$ cat config.mk
export PLATFORM = ihp-sg13g2
export DESIGN_NAME = addsub_result_fifo
export DESIGN_NICKNAME = d
export VERILOG_FILES = /design/src/rtl/addsub_result_fifo.sv
export SDC_FILE = /design/constraint.sdc
export NUM_CORES = 1
export LEC_CHECK = 0
export BUFFER_PORTS_ARGS = -buffer_cell sg13g2_buf_1
export CORE_ASPECT_RATIO = 1.25
export CORE_UTILIZATION = 40
export CTS_BUF_LIST = sg13g2_buf_8
export CTS_CLUSTER_DIAMETER = 40
export DETAILED_ROUTE_END_ITERATION = 10
export PLACE_DENSITY = 0.7
export SYNTH_ARGS = -nofsm -noshare
export SYNTH_HDL_FRONTEND = slang
export SYNTH_SLANG_ARGS = --single-unit
$ cat constraint.sdc
create_clock -name clk -period 1.5 [get_ports clk]
set_input_delay 0.3 -clock clk [delete_from_list [all_inputs] [get_ports clk]]
set_output_delay 0.3 -clock clk [all_outputs]
set_load 0.02 [all_outputs]
$ cat src/rtl/addsub_result_fifo.sv
// Result-capture FIFO placed after the 4-bit adder/subtractor.
// Each accepted {sum, cout, v} result is tagged with zero/negative flags
// and stored. Entries go to the consumer in order under valid/ready. A
// sticky flag and a saturating counter track results that had v=1.
//
// Ports:
//   clk, rst                         clock, asynchronous active-high reset
//   in_valid/in_ready                upstream handshake
//   in_sum, in_cout, in_v            adder result
//   out_valid/out_ready              downstream handshake
//   out_sum, out_cout, out_v,
//   out_zero, out_neg                head entry (all zero when empty)
//   level                            number of occupied entries, 0..DEPTH
//   ovf_sticky, ovf_count, ovf_clr   overflow tracking and its clear
module addsub_result_fifo #(
   parameter int unsigned DEPTH = 4,
   parameter int unsigned CNT_W = 8
) (
   input  logic                       clk,
   input  logic                       rst,
   input  logic                       in_valid,
   output logic                       in_ready,
   input  logic [3:0]                 in_sum,
   input  logic                       in_cout,
   input  logic                       in_v,
   output logic                       out_valid,
   input  logic                       out_ready,
   output logic [3:0]                 out_sum,
   output logic                       out_cout,
   output logic                       out_v,
   output logic                       out_zero,
   output logic                       out_neg,
   output logic [$clog2(DEPTH):0]     level,
   output logic                       ovf_sticky,
   output logic [CNT_W-1:0]           ovf_count,
   input  logic                       ovf_clr
);

   localparam int unsigned AW = $clog2(DEPTH);
   localparam int unsigned LW = AW + 1;

   typedef struct packed {
      logic       zero;
      logic       neg;
      logic       v;
      logic       cout;
      logic [3:0] sum;
   } entry_t;

   entry_t            mem [DEPTH];
   entry_t            wr_entry;
   entry_t            head;
   logic [AW-1:0]     wr_ptr;
   logic [AW-1:0]     rd_ptr;
   logic [LW-1:0]     level_q;
   logic              push;
   logic              pop;
   logic              ovf_push;

   // Handshake status is derived from occupancy; a full FIFO refuses a push
   // even when a pop happens in the same cycle.
   assign in_ready  = (level_q != LW'(DEPTH));
   assign out_valid = (level_q != LW'(0));
   assign push      = in_valid & in_ready;
   assign pop       = out_valid & out_ready;
   assign ovf_push  = push & in_v;
   assign level     = level_q;

   // Flags are computed once, at push time.
   always_comb begin
      wr_entry      = '0;
      wr_entry.zero = (in_sum == 4'b0000);
      wr_entry.neg  = in_sum[3];
      wr_entry.v    = in_v;
      wr_entry.cout = in_cout;
      wr_entry.sum  = in_sum;
   end

   // Storage needs no reset: contents are only observed while occupied.
   always_ff @(posedge clk) begin
      if (push) begin
         mem[wr_ptr] <= wr_entry;
      end
   end

   // Head entry, forced to zero while empty.
   always_comb begin
      head = '0;
      if (out_valid) begin
         head = mem[rd_ptr];
      end
   end

   assign out_sum  = head.sum;
   assign out_cout = head.cout;
   assign out_v    = head.v;
   assign out_zero = head.zero;
   assign out_neg  = head.neg;

   // Pointers wrap naturally at DEPTH (a power of two).
   always_ff @(posedge clk or posedge rst) begin
      if (rst) begin
         wr_ptr  <= '0;
         rd_ptr  <= '0;
         level_q <= '0;
      end else begin
         if (push) begin
            wr_ptr <= wr_ptr + AW'(1);
         end
         if (pop) begin
            rd_ptr <= rd_ptr + AW'(1);
         end
         if (push && !pop) begin
            level_q <= level_q + LW'(1);
         end else if (pop && !push) begin
            level_q <= level_q - LW'(1);
         end
      end
   end

   // Overflow tracking counts accepted pushes. A clear in the same cycle as
   // an overflowing push leaves that push counted.
   always_ff @(posedge clk or posedge rst) begin
      if (rst) begin
         ovf_sticky <= 1'b0;
         ovf_count  <= '0;
      end else if (ovf_clr) begin
         ovf_sticky <= ovf_push;
         ovf_count  <= CNT_W'(ovf_push);
      end else if (ovf_push) begin
         ovf_sticky <= 1'b1;
         if (ovf_count != {CNT_W{1'b1}}) begin
            ovf_count <= ovf_count + CNT_W'(1);
         end
      end
   end

endmodule

==> qor.log, run 1 <==
qor: outcome.run_status complete, no violations
qor: routing.total_vias_in_the_final_route 1500
qor: finish.final_layout_size_suffix_gt1_frac 0.0558
qor: finish.fill_cells 590
qor: flow_run.maxCapViolCount 0
qor: clock_tree.post_cts_resize_count 0
qor: die.design.core.area 9730 um^2
qor: grt.grt_overflow_total 0
qor: die.start_util 0.410
qor: die.die_w 124 um
qor: worst_setup_path.path_max_fanout 8
qor: finish.areaGrowthSynthToFinish 14.4%
qor: pwr.power.clock.fraction 0.166
qor: synthesis.synthTopCellsByArea dfrbpq_1 (54%), mux2_1 (13%), mux4_1 (6.7%)
qor: grt.antenna_violations_before_repair 0
qor: synthesis.syn_avg_cell_area 22.3 um^2
qor: hold_path.min_from wr_ptr[0]$_DFFE_PP0P_
qor: pwr.switchingPower 1.10 mW
qor: routing.drt.antenna.violating_nets 0
qor: timing.fin_crit 1370 ps
qor: die.design.portCount 33
qor: die.die_height 147 um
qor: routing.first_iter_violations 67
qor: synthesis.share_of_the_synthesized_area_in_the_top_cell_type 0.540
qor: synthesis.synth_seq_area_share 0.540
qor: grt.largest_net_degree_at_the_start_of_global_routing 9
qor: worst_setup_path.timing.rr.end mem[3][0]$_DFFE_PP_
qor: timing.fanout_violations 0
qor: routing.vias_per_cell 5.98
qor: pwr.power.sequential.fraction 0.543
qor: routing.wl 6.65 mm
qor: pwr.total_leakage_power 340 nW
qor: die.die-area 18200 um^2
qor: timing.timing.max_slew.rel_slack 0.839
qor: synthesis.post-synth-top-area-cell dfrbpq_1
qor: placed_design.gp_congestion 0.485
qor: clock_tree.cts.sinks 44
qor: grt.first_global_vias 1608
qor: clock_tree.cts_max_level 3
qor: hold_path.worst_hold_path.endpoint wr_ptr[0]$_DFFE_PP0P_
qor: worst_setup_path.worst_setup_path_end_kind output port
qor: hold_path.worst_hold_path_type flop to flop
qor: clock_tree.cts_buffers 9
qor: timing.number_of_hold_violations_in_the_final_report 0
qor: pwr.vdd_ir_drop_max 6.06 mV
qor: clock_tree.clk_latency 170 ps
qor: synthesis.unique_masters_post_synth 29
qor: worst_setup_path.ff2ff_setup_slack 230 ps
qor: pwr.internal_power 3.37 mW
qor: pwr.switching_share 0.245
qor: worst_setup_path.r2r-start level[0]$_DFFE_PP0P_
qor: timing.pins_over_their_slew_limit 0
qor: synthesis.synth_flop_cell dfrbpq_1
qor: timing.tightestPinTransition 403 ps
qor: placed_design.port_buffers 32
qor: clock_tree.cts_root_buffer buf_8
qor: synthesis.ys_ff_latch 44
qor: timing.achievable-frequency 732 MHz
qor: hold_path.min_delay_path_depth 1
qor: finish.num_antenna_cells 0
qor: timing.finalCritPeriodShare 0.910
qor: finish.post_layout_utilization_of_the_core 0.469
qor: pwr.power_per_cell_area 980 nW/um^2
qor: clock_tree.tritoncts done
qor: routing.first_pass_iters 4
qor: worst_setup_path.length_in_cells_of_the_worst_reg_to_reg_path 4
qor: worst_setup_path.cp_data_arrival_time 1070 ps
qor: clock_tree.cts.hold.buffers_added 0
qor: clock_tree.clock_path_buffers 2
qor: synthesis.ys_warn_count 1
qor: finish.area_of_the_multi_input_gates 1620 um^2
qor: grt.grt_use_total 0.0534
qor: clock_tree.worst_setup_hold_path_clk_slew 30 ps
qor: grt.grt_pass1_wl 10.6 mm
qor: timing.fin_worst_skew 0.822 ps
qor: timing.timing.setup.tns 0 ps
qor: synthesis.syn-instance-count 179
qor: placed_design.post-dp-hpwl 4.77 mm
qor: die.row_count 29
qor: synthesis.most_instantiated_library_cell_after_synthesis dfrbpq_1
qor: worst_setup_path.worstSetupStartpointType flop
qor: timing.report.final.setup_viol 0
qor: routing.remaining_drc_errors 0
qor: timing.rsz0062_at_grt false
qor: routing.routedWlPerCell 26.5 um
qor: finish.final-seq-area 2160 um^2
qor: finish.finish.net_count 260
qor: worst_setup_path.worst-endpoint-required 1200 ps
qor: synthesis.top_post_synthesis_cells_by_count dfrbpq_1 (44), mux2_1 (29), a21oi_1 (10), nor2b_1 (10), inv_1 (8)
qor: pwr.combinationalPowerShare 0.291
qor: worst_setup_path.critical_path_class flop to output port
qor: synthesis.post_synth_design_cell_area 3990 um^2
qor: die.nWellTaps 0
qor: clock_tree.cts.repair_timing.setup_buffer_count 0
stage by stage:
step                std cells  area (um^2)  power (mW)  setup WS [ps]  hold WS, ps
finish                    251         4570        4.47            135          306
global route              251         4570        4.70           49.4          324
CTS                       251         4570        4.52            101          314
detailed placement        238         4330        3.76            189          303
global placement          238         4330        3.74            213          297
floorplan                 206         4190        3.49            317          280
worst max-delay path, cell delays in order, from the launching register on:
cell	delay, ps
dfrbpq_1	170
buf_2	200
mux4_1	290
nor2b_1	100
buf_1	140
cell type report:
class / instances / area share
repair buffers: 42 / 0.0672
clock buffers: 9 / 0.0465
inverters: 8 / 0.00954
multi-input cells: 116 / 0.355
flip-flops and latches: 44 / 0.472
clock inverters: 4 / 0.00477
tie cells: 28 / 0.0445
metal layers:
layer   track usage  vias up  wire length, um  part of all wire
Metal3       0.0818       14             2940              0.44
Metal1            -      802                -                 -
Metal5            0        -                0                 0
Metal4            0        0               77             0.012
Metal2        0.139      684             3630              0.55
power by group through the flow:
stage	logic, mW	registers [mW]	clock network, mW
after detailed placement	1.31	2.45	0
after global routing	1.43	2.47	0.804
after floorplan	1.13	2.36	0
after global placement	1.30	2.44	0
final	1.30	2.43	0.741
after CTS	1.33	2.43	0.756
cell families after synthesis:
group | count (synthesis) | synth area share
AO/OA/AOI/OAI | 22 | 0.0582
XOR/XNOR | 4 | 0.0146
buffers and inverters | 18 | 0.0514
flip-flops | 44 | 0.540
multiplexers | 36 | 0.199
other | 1 | 0.00182
AND/OR/NAND/NOR | 54 | 0.135
sequential cells by signal, indices dropped and copies added (netlist names):
register	flops
level	3
mem	28
ovf_count	8
ovf_sticky	1
rd_ptr	2
wr_ptr	2
cells in the final DEF, fill, tap and decap left out, drive strengths merged:
cell type  count
a21o           4
a21oi         10
a221oi         3
a22oi          1
and2           2
and3           3
and4           3
buf           51
dfrbpq        44
inv           12
mux2          29
mux4           7
nand2          6
nand2b         4
nand3          6
nand4          2
nor2           5
nor2b         10
nor3           9
nor4           3
o21ai          4
or3            1
tiehi         28
xnor2          4
worst max-delay path by stage:
stage                                           to  slack [ps]             startpoint
after floorplan                         out_sum[3]         320  rd_ptr[0]$_DFFE_PP0P_
after global placement         mem[3][0]$_DFFE_PP_         210               in_valid
after detailed placement  ovf_count[5]$_DFFE_PP0P_         190               in_valid
after CTS                                 out_zero         100  rd_ptr[0]$_DFFE_PP0P_
after global routing                      out_zero          50  rd_ptr[0]$_DFFE_PP0P_
final                                     out_zero         130  rd_ptr[0]$_DFFE_PP0P_
Note: power is estimated with default switching activity, not from simulation.
==> inputs of run 2 (changes only) <==
==> constraint.sdc (replaced) <==
create_clock -name clk -period 1.5 [get_ports clk]
set_input_delay 0.225 -clock clk [delete_from_list [all_inputs] [get_ports clk]]
set_output_delay 0.225 -clock clk [all_outputs]
set_load 0.02 [all_outputs]
==> run 2 against run 1 <==
Sequential power about the same. Fmax increased by 6.9%. Worst setup slack improved by 88 ps. Register-to-register slack about the same. Sequential share of layout area decreased by 0.094 points. Sequential cell count unchanged.
==> qor.log, run 2 (synthesized netlist as in run 1, its figures left out) <==
qor: outcome.run_status complete, no violations
qor: grt.antenna_violations_before_repair 0
qor: routing.routedWlPerCell 25.8 um
qor: grt.grt_overflow_total 0
qor: finish.layout_common_cells dfrbpq_1 (44), buf_1 (41), mux2_1 (29)
qor: clock_tree.cts.sinks 44
qor: worst_setup_path.critical_path_class flop to flop
qor: routing.total_vias_in_the_final_route 1485
qor: worst_setup_path.cp_data_arrival_time 1330 ps
qor: worst_setup_path.endpoint mem[3][0]$_DFFE_PP_
qor: pwr.vdd_ir_drop_max 15.1 mV
qor: timing.achievable-frequency 783 MHz
qor: worst_setup_path.worst_setup_path_end_kind flop
qor: grt.grt_use_total 0.0523
qor: placed_design.port_buffers 32
qor: timing.timing.max_slew.rel_slack 0.777
qor: routing.drt.antenna.violating_nets 0
qor: clock_tree.cts.repair_timing.setup_buffer_count 0
qor: clock_tree.clock_path_buffers 2
qor: grt.grt_pass1_wl 10.4 mm
qor: clock_tree.cts_root_buffer buf_8
qor: worst_setup_path.length_in_cells_of_the_worst_reg_to_reg_path 4
qor: timing.fanout_violations 0
qor: worst_setup_path.timing.rr.end mem[3][0]$_DFFE_PP_
qor: timing.fin_worst_skew 1.81 ps
qor: finish.post_layout_utilization_of_the_core 0.470
qor: finish.registers.top_by_ff_count mem
qor: timing.fin_crit 1280 ps
qor: routing.remaining_drc_errors 0
qor: worst_setup_path.worstSetupStartpointType flop
qor: timing.timing.setup.tns 0 ps
qor: routing.wl 6.50 mm
qor: clock_tree.cts_max_level 3
qor: clock_tree.clk_latency 170 ps
qor: placed_design.dpl_worst_slack 221 ps
qor: grt.largest_net_degree_at_the_start_of_global_routing 9
qor: placed_design.gp_congestion 0.483
qor: timing.finalCritPeriodShare 0.852
qor: pwr.power_per_cell_area 977 nW/um^2
qor: worst_setup_path.ff2ff_setup_slack 220 ps
qor: worst_setup_path.path_max_fanout 7
qor: finish.final_layout_size_suffix_gt1_frac 0.0595
qor: timing.number_of_hold_violations_in_the_final_report 0
qor: die.design.portCount 33
qor: clock_tree.post_cts_resize_count 0
qor: clock_tree.cts_buffers 9
qor: hold_path.worst_hold_path_type input port to asynchronous set/reset pin
qor: die.start_util 0.410
qor: clock_tree.cts.hold.buffers_added 0
qor: finish.area_of_the_multi_input_gates 1620 um^2
qor: timing.pins_over_their_slew_limit 0
qor: routing.vias_per_cell 5.89
qor: routing.first_pass_iters 4
qor: finish.num_antenna_cells 0
qor: routing.first_iter_violations 79
qor: timing.rsz0062_at_grt false
qor: timing.setup_ws 222 ps
qor: finish.largest_register_ffs 28
qor: finish.finish.net_count 261
qor: pwr.total_leakage_power 344 nW
qor: worst_setup_path.worst-endpoint-required 1550 ps
qor: timing.tightestPinTransition 558 ps
qor: clock_tree.tritoncts done
qor: finish.mostFrequentLayoutCell dfrbpq_1
qor: finish.areaGrowthSynthToFinish 14.6%
qor: worst_setup_path.crit_start level[0]$_DFFE_PP0P_
qor: die.die_height 147 um
qor: flow_run.maxCapViolCount 0
qor: die.nWellTaps 0
qor: grt.first_global_vias 1565
qor: timing.report.final.setup_viol 0
qor: worst_setup_path.r2r-start level[0]$_DFFE_PP0P_
qor: finish.final-seq-area 2160 um^2
qor: clock_tree.worst_setup_hold_path_clk_slew 30 ps
qor: placed_design.post-dp-hpwl 4.90 mm
qor: die.die-area 18200 um^2
qor: die.design.core.area 9730 um^2
qor: die.die_w 124 um
qor: die.row_count 29
qor: finish.fill_cells 572
-- run 2: changes by cell type in the layout (fill, tap and decap cells not counted), sizes merged --
cell,previous run,this run
buf,51,52
-- run 2: where the power goes --
| group | internal [mW] | total (mW) | switching, mW |
|---|---|---|---|
| Sequential | 2.21 | 2.41 | 0.203 |
| Clock | 0.448 | 0.739 | 0.290 |
| Combinational | 0.718 | 1.32 | 0.597 |
| Total | 3.38 | 4.47 | 1.09 |
-- run 2: routing by layer --
metal / vias to the layer above / part of all wire / wire (um) / GRT usage
Metal2: 671 / 0.56 / 3610 / 0.139
Metal1: 804 / - / - / -
Metal3: 10 / 0.44 / 2850 / 0.0778
Metal5: - / 0 / 0 / 0
Metal4: 0 / 0.0055 / 36 / 0
-- run 2: worst max-delay path, cell delays in order (launching register included) --
cell and delay (ps):
dfrbpq_1 230, nand2b_1 100, o21ai_1 190, nor3_2 400
mux2_1 250
-- run 2: worst min-delay path by stage --
stage	to	cells past startpoint	slack [ps]	from
global placement	wr_ptr[0]$_DFFE_PP0P_	1	290	wr_ptr[0]$_DFFE_PP0P_
finish	ovf_count[6]$_DFFE_PP0P_	2	280	rst
floorplan	ovf_count[2]$_DFFE_PP0P_	1	280	ovf_clr
detailed placement	wr_ptr[0]$_DFFE_PP0P_	1	290	wr_ptr[0]$_DFFE_PP0P_
CTS	rd_ptr[0]$_DFFE_PP0P_	3	270	out_ready
global route	ovf_count[6]$_DFFE_PP0P_	2	280	rst
-- run 2: stage by stage --
stage               area [um^2]  cells  hold WS (ps)  total power, mW
detailed placement         4340    239           295             3.77
floorplan                  4190    206           278             3.49
global placement           4340    239           294             3.74
CTS                        4570    252           274             4.52
global route               4570    252           278             4.70
finish                     4570    252           275             4.47
-- run 2: layout make-up --
class | instances | share of cell area
clock buffers | 9 | 0.0464
clock inverters | 4 | 0.00476
inverters | 8 | 0.00952
multi-input cells | 116 | 0.355
flip-flops and latches | 44 | 0.471
tie cells | 28 | 0.0444
repair buffers | 43 | 0.0690
==> inputs of run 3 (changes only) <==
==> constraint.sdc (replaced) <==
create_clock -name clk -period 1.5 [get_ports clk]
set_input_delay 0.225 -clock clk [delete_from_list [all_inputs] [get_ports clk]]
set_output_delay 0.225 -clock clk [all_outputs]
set_load 0.1 [all_outputs]
==> run 3 against run 2 <==
Critical path depth is the same. Sequential cell count is the same. Design area increased by 3.2%. First-iteration DRC count is 7.6% lower. Die area stayed put. Register-to-register slack better by 120 ps. Clock power rose by 3.8%. Global-route usage grew 0.10 points. Routed wire length is 0.38% higher. Critical path type is now flop to output port. Largest cell class unchanged. Highest routed layer unchanged.
==> qor.log, run 3 (synthesized netlist as in run 1, its figures left out) <==
qor: outcome.run_status complete, no violations
qor: die.design.core.area 9730 um^2
qor: grt.grt_pass1_wl 10.6 mm
qor: die.die-area 18200 um^2
qor: pwr.total_leakage_power 338 nW
qor: worst_setup_path.cp_data_arrival_time 1120 ps
qor: routing.total_vias_in_the_final_route 1482
qor: finish.finish.cell_count_without_fillers 255
qor: worst_setup_path.length_in_cells_of_the_worst_reg_to_reg_path 4
qor: die.die_height 147 um
qor: grt.largest_net_degree_at_the_start_of_global_routing 9
qor: routing.remaining_drc_errors 0
qor: routing.vias_per_cell 5.81
qor: finish.fin_area 4720 um^2
qor: timing.tightestPinTransition 433 ps
qor: worst_setup_path.path_max_fanout 5
qor: clock_tree.cts_buffers 9
qor: routing.routedWlPerCell 25.6 um
qor: die.row_count 29
qor: worst_setup_path.worst_setup_path_end_kind output port
qor: clock_tree.post_cts_resize_count 0
qor: grt.grt_use_total 0.0533
qor: flow_run.maxCapViolCount 0
qor: routing.drt.antenna.violating_nets 0
qor: routing.first_pass_iters 4
qor: finish.mostFrequentLayoutCell dfrbpq_1
qor: placed_design.gp_congestion 0.489
qor: timing.report.final.setup_viol 0
qor: timing.fanout_violations 0
qor: clock_tree.cts_root_buffer buf_8
qor: timing.pins_over_their_slew_limit 0
qor: finish.layout_common_cells dfrbpq_1 (41), buf_1 (32), mux2_1 (29)
qor: worst_setup_path.worst-endpoint-required 1270 ps
qor: timing.worst_hold_margin 288 ps
qor: worst_setup_path.r2r-start level[0]$_DFFE_PP0P_
qor: finish.fill_cells 555
qor: placed_design.place_inst 239
qor: timing.fin_worst_skew 3.38 ps
qor: clock_tree.cts.hold.buffers_added 0
qor: finish.largest_register_ffs 28
qor: placed_design.dpl_worst_slack 320 ps
qor: clock_tree.cts.repair_timing.setup_buffer_count 0
qor: clock_tree.tritoncts done
qor: grt.grt_overflow_total 0
qor: timing.timing.setup.tns 0 ps
qor: die.nWellTaps 0
qor: timing.number_of_hold_violations_in_the_final_report 0
qor: timing.setup_ws 158 ps
qor: die.die_w 124 um
qor: finish.registers.top_by_ff_count mem
qor: worst_setup_path.endpoint out_sum[0]
qor: clock_tree.cts_max_level 3
qor: worst_setup_path.ff2ff_setup_slack 340 ps
qor: grt.antenna_violations_before_repair 0
qor: worst_setup_path.critical_path_class flop to output port
qor: placed_design.dpl-instance-area 4470 um^2
qor: clock_tree.cts.sinks 44
qor: timing.fin_crit 1340 ps
qor: routing.first_iter_violations 73
qor: placed_design.post-dp-hpwl 4.77 mm
qor: pwr.vdd_ir_drop_max 5.79 mV
qor: clock_tree.clk_latency 170 ps
qor: worst_setup_path.crit_start rd_ptr[0]$_DFFE_PP0P_
qor: timing.finalCritPeriodShare 0.894
qor: finish.finish.net_count 261
qor: timing.timing.max_slew.rel_slack 0.827
qor: timing.achievable-frequency 745 MHz
qor: hold_path.worst_hold_path_type input port to flop
qor: placed_design.port_buffers 32
qor: finish.num_antenna_cells 0
qor: clock_tree.worst_setup_hold_path_clk_slew 30 ps
qor: die.design.portCount 33
qor: routing.wl 6.52 mm
qor: finish.areaGrowthSynthToFinish 18.3%
qor: worst_setup_path.timing.rr.end mem[2][5]$_DFFE_PP_
qor: finish.final_layout_size_suffix_gt1_frac 0.114
qor: pwr.power_per_cell_area 1170 nW/um^2
qor: clock_tree.clock_path_buffers 2
qor: worst_setup_path.worstSetupStartpointType flop
qor: die.start_util 0.410
qor: timing.rsz0062_at_grt false
qor: grt.first_global_vias 1596
[run 3: changes by cell type in the layout (fill, tap and decap cells not counted), moves of 2 or more]
cell | previous run | this run
dfrbpq_2 | 0 | 3
buf_1 | 41 | 32
buf_2 | 2 | 4
dfrbpq_1 | 44 | 41
buf_8 | 9 | 16
inv_1 | 12 | 15
[run 3: power by group]
group / switching (mW) / internal [mW]
clock: 0.312 / 0.455
sequential: 0.229 / 2.22
combinational: 1.35 / 0.979
[run 3: critical path, stage by stage (launching register included)]
cell and delay [ps]:
dfrbpq_1 340, buf_8 160, mux4_1 210, nor2b_1 90, buf_8 130
[run 3: layout make-up]
| class | instances | area, um^2 | share of cell area |
|---|---|---|---|
| clock inverter | 7 | 38.1 | 0.00807 |
| sequential | 44 | 2160 | 0.458 |
| inverter | 8 | 43.5 | 0.00922 |
| clock buffer | 9 | 212 | 0.0450 |
| tie | 28 | 203 | 0.0430 |
| multi-input combinational | 116 | 1630 | 0.345 |
| timing repair buffer | 43 | 434 | 0.0919 |
[run 3: how the worst min path moves through the flow]
stage / startpoint / end / slack [ps] / cells after the start
after detailed placement: wr_ptr[0]$_DFFE_PP0P_ / wr_ptr[0]$_DFFE_PP0P_ / 300 / 1
after CTS: in_cout / mem[2][4]$_DFFE_PP_ / 280 / 2
after floorplan: ovf_clr / ovf_count[2]$_DFFE_PP0P_ / 280 / 1
after global placement: wr_ptr[0]$_DFFE_PP0P_ / wr_ptr[0]$_DFFE_PP0P_ / 300 / 1
after global routing: in_cout / mem[3][4]$_DFFE_PP_ / 280 / 2
final: in_cout / mem[3][4]$_DFFE_PP_ / 290 / 2
[run 3: stage by stage]
stage,util,power (mW)
floorplan,-,4.26
global placement,0.459,4.79
detailed placement,0.459,4.81
CTS,0.485,5.59
global route,0.485,5.78
finish,0.485,5.54
[run 3: layer usage]
layer	global-route usage	up-vias	routed length, um
Metal1	-	803	-
Metal2	0.138	669	3480
Metal3	0.0826	10	2970
Metal4	0	0	70
Metal5	0	-	0
